$ cat config.mk
export PLATFORM = asap7
export DESIGN_NAME = dmem_arbiter
export DESIGN_NICKNAME = d
export VERILOG_FILES = /design/src/rtl/dmem_arbiter.sv
export SDC_FILE = /design/constraint.sdc
export NUM_CORES = 1
export LEC_CHECK = 0
export BUFFER_PORTS_ARGS = -buffer_cell BUFx2_ASAP7_75t_R
export CAP_MARGIN = 20
export CORE_ASPECT_RATIO = 1.75
export CORE_MARGIN = 1.5
export CORE_UTILIZATION = 44
export CORNER = WC
export DETAILED_ROUTE_END_ITERATION = 16
export GPL_TIMING_DRIVEN = 0
export PLACE_DENSITY_LB_ADDON = 0.3
export SYNTH_ARGS = -nofsm -noshare
export SYNTH_HDL_FRONTEND = slang
export SYNTH_SLANG_ARGS = --single-unit
$ cat constraint.sdc
# times in ps, capacitances in fF
create_clock -name clk1 -period 341 [get_ports clk1]
set_input_delay 17.05 -clock clk1 [delete_from_list [all_inputs] [get_ports clk1]]
set_output_delay 17.05 -clock clk1 [all_outputs]
set_load 1 [all_outputs]
$ cat src/rtl/dmem_arbiter.sv
// Arbitrates the single-port data memory between the CPU MEM stage and the debug/dump port.
// Define DMEM_ARB_RR_EN for round-robin conflict resolution instead of CPU priority with a starvation guard.
module dmem_arbiter #(
  parameter int ADDR_W   = 13,
  parameter int DATA_W   = 32,
  parameter int MAX_WAIT = 4
) (
  input  logic              clk1,
  input  logic              reset,
  input  logic              halted,
  input  logic              cpu_req,
  input  logic              cpu_we,
  input  logic [ADDR_W-1:0] cpu_addr,
  input  logic [DATA_W-1:0] cpu_wdata,
  output logic              cpu_stall,
  output logic [DATA_W-1:0] cpu_rdata,
  output logic              cpu_rvalid,
  input  logic              dbg_req,
  input  logic              dbg_we,
  input  logic [ADDR_W-1:0] dbg_addr,
  input  logic [DATA_W-1:0] dbg_wdata,
  output logic              dbg_gnt,
  output logic [DATA_W-1:0] dbg_rdata,
  output logic              dbg_rvalid,
  output logic              mem_en,
  output logic              mem_we,
  output logic [ADDR_W-1:0] mem_addr,
  output logic [DATA_W-1:0] mem_wdata,
  input  logic [DATA_W-1:0] mem_rdata
);

  typedef enum logic [1:0] {OWN_NONE, OWN_CPU, OWN_DBG} owner_t;

  owner_t            rd_owner;
  logic              cpu_grant;
  logic              dbg_grant;
  logic [DATA_W-1:0] cpu_rdata_hold;
  logic [DATA_W-1:0] dbg_rdata_hold;

`ifdef DMEM_ARB_RR_EN
  logic last_dbg;  // 1: debug owned the most recent grant

  always_comb begin
    cpu_grant = 1'b0;
    dbg_grant = 1'b0;
    if (!reset) begin
      if (halted) begin
        dbg_grant = dbg_req;
        cpu_grant = cpu_req & ~dbg_req;
      end else if (cpu_req && dbg_req) begin
        dbg_grant = ~last_dbg;
        cpu_grant = last_dbg;
      end else begin
        dbg_grant = dbg_req;
        cpu_grant = cpu_req;
      end
    end
  end

  always_ff @(posedge clk1 or posedge reset) begin
    if (reset) begin
      last_dbg <= 1'b1;
    end else if (dbg_grant) begin
      last_dbg <= 1'b1;
    end else if (cpu_grant) begin
      last_dbg <= 1'b0;
    end
  end
`else
  localparam logic [3:0] WAIT_LIMIT = 4'(MAX_WAIT);

  logic [3:0] wait_cnt;

  always_comb begin
    cpu_grant = 1'b0;
    dbg_grant = 1'b0;
    if (!reset) begin
      if (halted) begin
        dbg_grant = dbg_req;
      end else begin
        dbg_grant = dbg_req & ((wait_cnt == WAIT_LIMIT) | ~cpu_req);
      end
      cpu_grant = cpu_req & ~dbg_grant;
    end
  end

  // Counts consecutive cycles a pending debug request lost to the CPU.
  always_ff @(posedge clk1 or posedge reset) begin
    if (reset) begin
      wait_cnt <= '0;
    end else if (!dbg_req || dbg_grant) begin
      wait_cnt <= '0;
    end else if (wait_cnt != WAIT_LIMIT) begin
      wait_cnt <= wait_cnt + 4'd1;
    end
  end
`endif

  assign cpu_stall = cpu_req & ~cpu_grant & ~reset;
  assign dbg_gnt   = dbg_grant;

  always_comb begin
    mem_en    = cpu_grant | dbg_grant;
    mem_we    = 1'b0;
    mem_addr  = '0;
    mem_wdata = '0;
    if (dbg_grant) begin
      mem_we    = dbg_we;
      mem_addr  = dbg_addr;
      mem_wdata = dbg_wdata;
    end else if (cpu_grant) begin
      mem_we    = cpu_we;
      mem_addr  = cpu_addr;
      mem_wdata = cpu_wdata;
    end
  end

  // Tag each granted read so the returning data goes to the right port.
  always_ff @(posedge clk1 or posedge reset) begin
    if (reset) begin
      rd_owner <= OWN_NONE;
    end else if (dbg_grant && !dbg_we) begin
      rd_owner <= OWN_DBG;
    end else if (cpu_grant && !cpu_we) begin
      rd_owner <= OWN_CPU;
    end else begin
      rd_owner <= OWN_NONE;
    end
  end

  always_ff @(posedge clk1 or posedge reset) begin
    if (reset) begin
      cpu_rdata_hold <= '0;
      dbg_rdata_hold <= '0;
    end else begin
      if (rd_owner == OWN_CPU) cpu_rdata_hold <= mem_rdata;
      if (rd_owner == OWN_DBG) dbg_rdata_hold <= mem_rdata;
    end
  end

  assign cpu_rvalid = (rd_owner == OWN_CPU);
  assign dbg_rvalid = (rd_owner == OWN_DBG);
  assign cpu_rdata  = cpu_rvalid ? mem_rdata : cpu_rdata_hold;
  assign dbg_rdata  = dbg_rvalid ? mem_rdata : dbg_rdata_hold;

endmodule

==> impl_metrics.json, run 1 <==
{
  "hold_viol_final": 0,
  "critPathCaptureType": "primary output",
  "vdd_drop_max_mv": 3.27,
  "crit_path_cell_trace": "INVx1 -> AND4x2 -> OAI21x1 -> BUFx6f -> BUFx6f -> AO21x2 -> BUFx2",
  "gp_congestion": 0.584,
  "drv_cap": 0,
  "final_common_cell": "BUFx2",
  "finalSetupViolations": 166,
  "layout.nets": 1068,
  "path_delay_family": "buffers and inverters",
  "grt_pass1_wl_um": 3500,
  "grt_max_degree": 80,
  "leakage_nw": 1570,
  "die_width_um": 12.0,
  "critPathMaxStageDelay_ps": 94,
  "grt_use_total": 0.122,
  "m2_usage": 0.197,
  "dp_hpwl_um": 1640,
  "placed_cells": 887,
  "cpMostUsedCell": "BUFx6f",
  "path_clk_slew_ps": 20,
  "clkLatencyLatePin_ps": 93,
  "power_uw": 738,
  "antenna_cells": 0,
  "port_buffers": 243,
  "synth_top_area_frac": 0.424,
  "syn_to_final_growth_pct": 75.8,
  "clockRootBuffer": "BUFx4",
  "busiest_layer": "M3",
  "drt_iter0_drc": 185,
  "utilization": 0.798,
  "grt_pass1_vias": 6504,
  "max_clock_freq_mhz": 2180,
  "finalCritPeriodShare": 1.34,
  "htreeDepth": 3,
  "ios": 244,
  "numCtsBuffers": 9,
  "final_cell_mix": "BUFx2 (262), BUFx3 (141), AO21x1 (89), DFFASRHQNx1 (70), TIEHIx1 (70)",
  "ff_latch_area_um2": 26.5,
  "worstSetupPathType": "register to primary output",
  "start_util": 0.454,
  "die_area_um2": 226,
  "start_kind": "register",
  "via_per_inst": 6.56,
  "relSlewSlack": 0.601,
  "drc": 0,
  "wl_per_cell_um": 2.35,
  "synth_seq_cells": 70,
  "detail-route-antenna-nets": 0,
  "status": "complete, but fails checks",
  "skew_ps": 5.10,
  "grt_use_m4": 0.0710,
  "synth_area_per_cell_um2": 0.136,
  "rsz0062_at_grt": "true",
  "yosysTopAreaCell": "DFFASRHQNx1",
  "die_y_um": 18.8,
  "synth_cell_type_count": 23,
  "critPathSlowestCell": "DFFASRHQNx1",
  "cp_max_fo": 10,
  "critPathBufInv": 4,
  "multiInputGateArea_um2": 34.2,
  "cp.arrival_ps": 441,
  "cts_buffer_depth": 2,
  "period_needed_ps": 458,
  "ys_seq_area_frac": 0.424,
  "netlist_area_um2": 62.6,
  "drt_wl_total_um": 2490,
  "slew_violations": 0,
  "ys_top_cells_by_area": "DFFASRHQNx1 (42%), AO21x1 (12%), NOR2x1 (8.8%)",
  "crit_required_ps": 324,
  "num_rows": 57,
  "ys_warn_count": 1,
  "p_per_area_nw_per_um2": 6710,
  "min_path_type": "input pin to register",
  "layout-drive-gt1-share": 0.671,
  "vias": 6942,
  "syn_inst": 461,
  "first_pass_iters": 4,
  "cts_tree": "built",
  "fin_ws_ps": -117,
  "worst_pin_slew_ps": 128,
  "violations": "negative setup slack",
  "core_area_um2": 138,
  "use_m3": 0.274,
  "nFillCells": 601,
  "final_cells": 1058,
  "grt_overflow_total": 0,
  "clock_sink_count": 70
}
-- tightest hold or removal path: cells and delay by family --
family	cells	cell delay, ps
buffers and inverters	4	78
and+or+nand+nor	1	27
-- layer usage --
layer,wire length [µm],vias to the layer above,share of wire
M2,614,3613,0.25
M6,0,0,0
M5,164,0,0.066
M1,-,2481,-
M4,383,155,0.15
M7,0,-,0
M3,1330,693,0.53
-- cell type report --
type | instances | share of cell area
Tie cell | 70 | 0.0278
Inverter | 9 | 0.00371
Clock buffer | 11 | 0.0189
Sequential cell | 70 | 0.241
Multi-Input combinational cell | 333 | 0.310
Tap cell | 114 | 0.0302
Clock inverter | 5 | 0.00358
Buffer | 46 | 0.0538
Timing Repair Buffer | 400 | 0.310
-- power by group --
group	switching [mW]	internal (mW)
registers	0.0278	0.202
clock network	0.0765	0.102
logic	0.125	0.203
total	0.229	0.508
-- flip-flops by register name (all words and copies together), names as in the netlist --
name,count
cpu_rdata_hold,32
dbg_rdata_hold,32
rd_owner,2
wait_cnt,4
-- cells in the mapped netlist (all sizes together) --
library cell	number
AND4	4
NAND2	1
AND3	48
OA211	47
XOR2	1
INV	9
AO21	109
OA21	2
AND2	49
OR3	3
NOR2	64
OAI21	3
BUF	49
TIEHI	1
DFFASRHQN	70
XNOR2	1
-- metrics by stage --
step / hold slack [ps] / instance area, µm² / TNS (ps) / worst slack, ps
floorplan: 26.5 / 65.6 / -7.24 / -7.24
global placement: 55.0 / 86.6 / -2553 / -86.3
detailed placement: 54.9 / 86.6 / -3117 / -94.8
CTS: 2.92 / 105 / -11002 / -118
global route: 3.81 / 110 / -13635 / -128
finish: 5.44 / 110 / -11882 / -117
-- cell families (layout without fill, tap and decap cells) --
group                  count (synthesis)  count (layout)  synth area share
AO/OA/AOI/OAI                        161             161             0.253
other                                  1              70          0.000699
AND/OR/NAND/NOR                      169             170             0.240
buffers and inverters                 58             471            0.0764
XOR/XNOR                               2               2           0.00513
flip-flops                            70              70             0.424
-- final timing paths --
kind | startpoint | endpoint | slack [ps] | cells past startpoint
setup / recovery | wait_cnt[2] | mem_wdata[13] | -117 | 7
hold / removal | dbg_we | rd_owner[1] | 5 | 5
setup reg to reg | rd_owner[0] | dbg_rdata_hold[17] | -39 | 8
hold reg to reg | cpu_rdata_hold[27] | cpu_rdata_hold[27] | 107 | 2
max in group asynchronous | reset | cpu_rdata_hold[7] | 225 | 4
min in group asynchronous | reset | rd_owner[0] | 56 | 4
-- what timing repair did --
item / in CTS / in global routing
cloned: 10 / 0
hold buffers: 49 / 0
setup endpoints to repair: 116 / 160
resized for setup: 208 / 94
pin swaps: 7 / 11
setup buffers: 68 / 51
hold endpoints to repair: 66 / 0
(Power assumes the default switching activity.)
==> run 2, diff against run 1 <==
Settings changed: CTS_BUF_LIST set to BUFx8_ASAP7_75t_R BUFx16f_ASAP7_75t_R.
==> run 2 against run 1 <==
- the run still ends with negative setup slack unresolved
- worst setup slack better by 11 ps
- combinational power about the same
- global-route usage up 0.14 points
- final cell count down 0.95%
- hold slack better by 0.62 ps
- via count down 2.8%
- critical path type unchanged
- largest power group unchanged
==> impl_metrics.json, run 2 (synthesized netlist as in run 1, its figures left out) <==
{
  "status": "complete, but fails checks",
  "violations": "negative setup slack",
  "swShare": 0.298,
  "combinationalPowerShare": 0.412,
  "final_cell_mix": "BUFx2 (250), BUFx3 (139), AO21x1 (89), DFFASRHQNx1 (70), TIEHIx1 (70)",
  "drt_iter0_drc": 162,
  "path_delay_family": "buffers and inverters",
  "wl_m4_um": 384,
  "clock_sink_count": 70,
  "drv_cap": 0,
  "skew_ps": 5.34,
  "htreeDepth": 3,
  "crit_required_ps": 324,
  "critPathMaxStageDelay_ps": 92,
  "p_clk_frac": 0.298,
  "drc": 0,
  "grt_max_degree": 80,
  "cp.arrival_ps": 430,
  "vdd_drop_max_mv": 4.60,
  "detail-route-antenna-nets": 0,
  "grt_use_total": 0.123,
  "start_kind": "register",
  "relSlewSlack": 0.583,
  "die_y_um": 18.8,
  "tns_ps": -10176,
  "cpMostUsedCell": "BUFx6f",
  "die_width_um": 12.0,
  "cp_max_fo": 10,
  "cts_tree": "built",
  "final_common_cell": "BUFx2",
  "power_uw": 799,
  "largest_registers": "cpu_rdata_hold: 32 flops, dbg_rdata_hold: 32 flops, wait_cnt: 4 flops",
  "vias": 6750,
  "clkLatencyLatePin_ps": 84,
  "clockRootBuffer": "BUFx8",
  "worstSetupPathType": "register to primary output",
  "start_util": 0.454,
  "crit_path_cell_trace": "INVx1 -> AND4x2 -> OAI21x1 -> BUFx6f -> BUFx6f -> AO21x2 -> BUFx2",
  "cts_buffer_depth": 2,
  "core_area_um2": 138,
  "finalCritPeriodShare": 1.31,
  "grt_overflow_total": 0,
  "dp_hpwl_um": 1640,
  "first_pass_iters": 4,
  "leakage_nw": 1580,
  "path_clk_slew_ps": 15,
  "internal_power_uw": 560,
  "wl_m3_um": 1280,
  "port_buffers": 243,
  "numCtsBuffers": 9,
  "grt_pass1_wl_um": 3540,
  "drt_wl_total_um": 2480,
  "worst_pin_slew_ps": 133,
  "syn_to_final_growth_pct": 76.7,
  "critPathBufInv": 4,
  "num_rows": 57,
  "wl_per_cell_um": 2.37,
  "min_path_type": "input pin to register",
  "top_layer": "M5",
  "wirelength_m2_um": 646,
  "rsz0062_at_grt": "true",
  "p_per_area_nw_per_um2": 7230,
  "critPathCaptureType": "primary output",
  "hold_viol_final": 0,
  "gp_congestion": 0.584,
  "finalSetupViolations": 161,
  "slew_violations": 0,
  "max_clock_freq_mhz": 2240,
  "switchingPower_uw": 238,
  "grt_pass1_vias": 6580,
  "period_needed_ps": 447,
  "die_area_um2": 226,
  "ios": 244,
  "seqPwrFrac": 0.290,
  "nFillCells": 614,
  "critPathSlowestCell": "DFFASRHQNx1",
  "layout-drive-gt1-share": 0.672,
  "fin_ws_ps": -106,
  "layout.nets": 1058,
  "antenna_cells": 0,
  "via_per_inst": 6.44
}
## run 2: worst reg2reg max path: stages, from the launching register on
cell and delay [ps]:
DFFASRHQNx1 91, INVx2 27, BUFx6f 29, NOR2x2 26, BUFx6f 39, BUFx12f 33, NOR2x2 15, AO21x1 34
BUFx3 33, BUFx6f 22
## run 2: metrics by stage
| step | util | cell area (µm²) | hold slack, ps | worst slack, ps | std cells |
|---|---|---|---|---|---|
| 6_report | 0.801 | 111 | 6.06 | -106 | 1048 |
| 3_5_place_dp | 0.628 | 86.6 | 54.9 | -94.8 | 887 |
| 4_1_cts | 0.774 | 107 | 2.34 | -106 | 1027 |
| 5_1_grt | 0.801 | 111 | 3.80 | -115 | 1048 |
| 3_3_place_gp | 0.628 | 86.6 | 55.0 | -86.3 | 887 |
| 2_1_floorplan | - | 65.6 | 26.5 | -7.24 | 530 |
## run 2: what timing repair did
action	in CTS	in global routing
pin swaps	8	9
gates resized for setup	220	86
hold endpoints to repair	65	0
hold buffers	43	0
setup buffers	73	47
gates cloned	9	0
setup endpoints to repair	116	166
## run 2: area by class of cell
| cell class | count | area [µm²] | area share |
|---|---|---|---|
| multi-input combinational | 333 | 34.5 | 0.312 |
| timing repair buffer | 389 | 33.4 | 0.302 |
| sequential | 70 | 26.5 | 0.240 |
| buffer | 47 | 5.89 | 0.0533 |
| tap | 114 | 3.32 | 0.0301 |
| clock buffer | 11 | 3.09 | 0.0280 |
| tie | 70 | 3.06 | 0.0277 |
| inverter | 9 | 0.408 | 0.00369 |
| clock inverter | 5 | 0.394 | 0.00356 |
## run 2: final timing paths
| path | startpoint | endpoint | slack, ps | cells past startpoint |
|---|---|---|---|---|
| max | wait_cnt[2] | mem_wdata[13] | -106 | 7 |
| min | mem_rdata[24] | dbg_rdata_hold[24] | 6 | 3 |
| max reg2reg | rd_owner[1] | cpu_rdata_hold[6] | -39 | 9 |
| min reg2reg | cpu_rdata_hold[24] | cpu_rdata_hold[24] | 108 | 2 |
| max in group asynchronous | reset | dbg_rdata_hold[18] | 211 | 4 |
| min in group asynchronous | reset | cpu_rdata_hold[24] | 67 | 4 |
## run 2: power by group through the flow
| stage | Combinational, mW | Clock [mW] | Sequential (mW) |
|---|---|---|---|
| after floorplan | 0.126 | 0 | 0.220 |
| final | 0.329 | 0.239 | 0.231 |
| after detailed placement | 0.213 | 0 | 0.222 |
| after global routing | 0.342 | 0.245 | 0.233 |
| after global placement | 0.210 | 0 | 0.221 |
| after CTS | 0.293 | 0.238 | 0.226 |
## run 2: metal layers
metal,up-vias,GRT usage
M1,2461,-
M2,3507,0.206
M3,637,0.271
M4,145,0.0686
M5,0,0.0566
M6,0,0
M7,-,0
==> run 3, diff against run 2 <==
Settings changed: BUFFER_PORTS_ARGS -buffer_cell BUFx2_ASAP7_75t_R to not set, CORE_ASPECT_RATIO 1.75 to 0.5, CORE_UTILIZATION 44 to 57, DONT_BUFFER_PORTS set to 1.
==> run 3 against run 2 <==
- the flow still finishes with violations (negative setup slack)
- via count shrank 16%
- sequential share of layout area rose by 7.2 points
- cell area is 23% lower
- global-route usage fell by 0.23 points
- non-clock buffer count down 272
- critical path depth decreased by 1
- total power down 28%
- first-iteration DRC count down 30%
- die area down 18%
==> impl_metrics.json, run 3 (synthesized netlist as in run 1, its figures left out) <==
{
  "status": "complete, but fails checks",
  "violations": "negative setup slack",
  "dp_hpwl_um": 1290,
  "leakage_nw": 1150,
  "ios": 244,
  "worst_pin_slew_ps": 279,
  "critPathCaptureType": "primary output",
  "final_cell_mix": "BUFx2 (101), AO21x1 (89), DFFASRHQNx1 (70), TIEHIx1 (70), AND3x1 (48)",
  "start_kind": "register",
  "syn_to_final_growth_pct": 35.7,
  "nFillCells": 429,
  "wl_per_cell_um": 2.79,
  "skew_ps": 3.41,
  "reg2regPathDepth": 6,
  "start_util": 0.602,
  "first_pass_iters": 4,
  "grt_max_degree": 80,
  "path_clk_slew_ps": 24,
  "final_cells": 712,
  "fin_ws_ps": -74.8,
  "hold_path.startpoint": "mem_rdata[5]",
  "min_path_type": "input pin to register",
  "port_buffers": 0,
  "power_uw": 575,
  "slew_violations": 0,
  "cp.arrival_ps": 399,
  "via_per_inst": 7.93,
  "vdd_drop_max_mv": 2.98,
  "largest_registers": "cpu_rdata_hold: 32 flops, dbg_rdata_hold: 32 flops, wait_cnt: 4 flops",
  "r2r_slack_ps": -10,
  "clock_sink_count": 70,
  "finalSetupViolations": 121,
  "internal_power_uw": 384,
  "p_clk_frac": 0.254,
  "cts_buffer_depth": 2,
  "layout.nets": 785,
  "antenna_cells": 0,
  "max_clock_freq_mhz": 2410,
  "layout-drive-gt1-share": 0.524,
  "grt_pass1_wl_um": 2870,
  "drc": 0,
  "clockRootBuffer": "BUFx8",
  "die_y_um": 10.4,
  "num_rows": 26,
  "core_area_um2": 104,
  "numCtsBuffers": 9,
  "rsz0062_at_grt": "true",
  "die_width_um": 17.8,
  "clkLatencyLatePin_ps": 74,
  "swShare": 0.330,
  "cts_tree": "built",
  "die_area_um2": 185,
  "dp_slack_ps": -35.4,
  "htreeDepth": 3,
  "detail-route-antenna-nets": 0,
  "grt_use_total": 0.121,
  "gp_congestion": 0.604,
  "placed_cells": 582,
  "hold_viol_final": 0,
  "grt_pass1_vias": 5119,
  "holdPathEnd": "dbg_rdata_hold[5]",
  "hold_depth": 3,
  "utilization": 0.818,
  "reg2reg_from": "rd_owner[0]",
  "final_common_cell": "BUFx2",
  "seqPwrFrac": 0.397,
  "drt_wl_total_um": 1990,
  "finalCritPeriodShare": 1.22,
  "switchingPower_uw": 190,
  "drv_cap": 0,
  "worstSetupPathType": "register to primary output",
  "drt_iter0_drc": 114,
  "combinationalPowerShare": 0.349,
  "cp_max_fo": 10,
  "p_per_area_nw_per_um2": 6780,
  "period_needed_ps": 416,
  "crit_required_ps": 324,
  "relSlewSlack": 0.128,
  "vias": 5648,
  "r2r_end": "cpu_rdata_hold[5]",
  "grt_overflow_total": 0
}
run 3: cell count changes in the layout (fill, tap and decap cells not counted), moves of 2 or more:
cell     change
BUFx12f      +3
BUFx16f      -8
BUFx2      -149
BUFx3      -116
BUFx6f      -10
BUFx8        +6
INVx2        +2
INVx3        -2
NOR2x1       +8
NOR2x2       -9
run 3: per-layer routing:
| layer | up-vias | global-route usage | wire, µm |
|---|---|---|---|
| M1 | 1913 | - | - |
| M2 | 2911 | 0.224 | 538 |
| M3 | 657 | 0.241 | 923 |
| M4 | 167 | 0.0798 | 377 |
| M5 | 0 | 0.0479 | 151 |
| M6 | 0 | 0 | 0 |
| M7 | - | 0 | 0 |
run 3: how the worst max path moves through the flow:
stage | start | to | cells past startpoint
finish | wait_cnt[2] | mem_wdata[9] | 6
global route | wait_cnt[2] | mem_wdata[8] | 6
CTS | wait_cnt[2] | mem_wdata[8] | 6
detailed placement | reset | wait_cnt[0] | 5
global placement | reset | mem_wdata[29] | 5
floorplan | wait_cnt[2] | rd_owner[1] | 6
run 3: worst max-delay path, stage by stage (launching register included):
cell and delay (ps):
DFFASRHQNx1 98, INVx1 21, AND4x2 67, OAI21x1 25, BUFx6f 35, BUFx6f 32, AO21x2 42
run 3: timing repair:
action / 4_1_cts / 5_1_grt
hold buffers: 89 / 1
resized for setup: 106 / 42
hold endpoints to repair: 70 / 1
cloned: 9 / 1
setup endpoints to repair: 132 / 126
pin swaps: 21 / 22
setup buffers: 15 / 0
run 3: power groups by stage:
stage | Clock, mW | Combinational (mW) | Sequential [mW]
2_1_floorplan | 0 | 0.126 | 0.220
3_3_place_gp | 0 | 0.143 | 0.221
3_5_place_dp | 0 | 0.144 | 0.222
4_1_cts | 0.146 | 0.185 | 0.223
5_1_grt | 0.153 | 0.208 | 0.230
6_report | 0.146 | 0.201 | 0.229
run 3: per-stage QoR:
stage	TNS [ps]	hold WS (ps)	instance area, µm²
global route	-7092	8.42	84.9
global placement	-588	27.9	67.1
detailed placement	-700	29.0	67.1
CTS	-5344	2.18	82.7
floorplan	-7.24	26.5	65.6
finish	-5751	10.5	84.9
run 3: cell type report:
type | instances | area (µm²) | area share
inverters | 9 | 0.408 | 0.00481
clock inverters | 6 | 0.467 | 0.00549
tie cells | 70 | 3.06 | 0.0361
flip-flops and latches | 70 | 26.5 | 0.313
well taps | 52 | 1.52 | 0.0179
plain buffers | 49 | 6.46 | 0.0761
repair buffers | 115 | 11.1 | 0.130
clock buffers | 9 | 1.57 | 0.0185
multi-input cells | 332 | 33.8 | 0.399
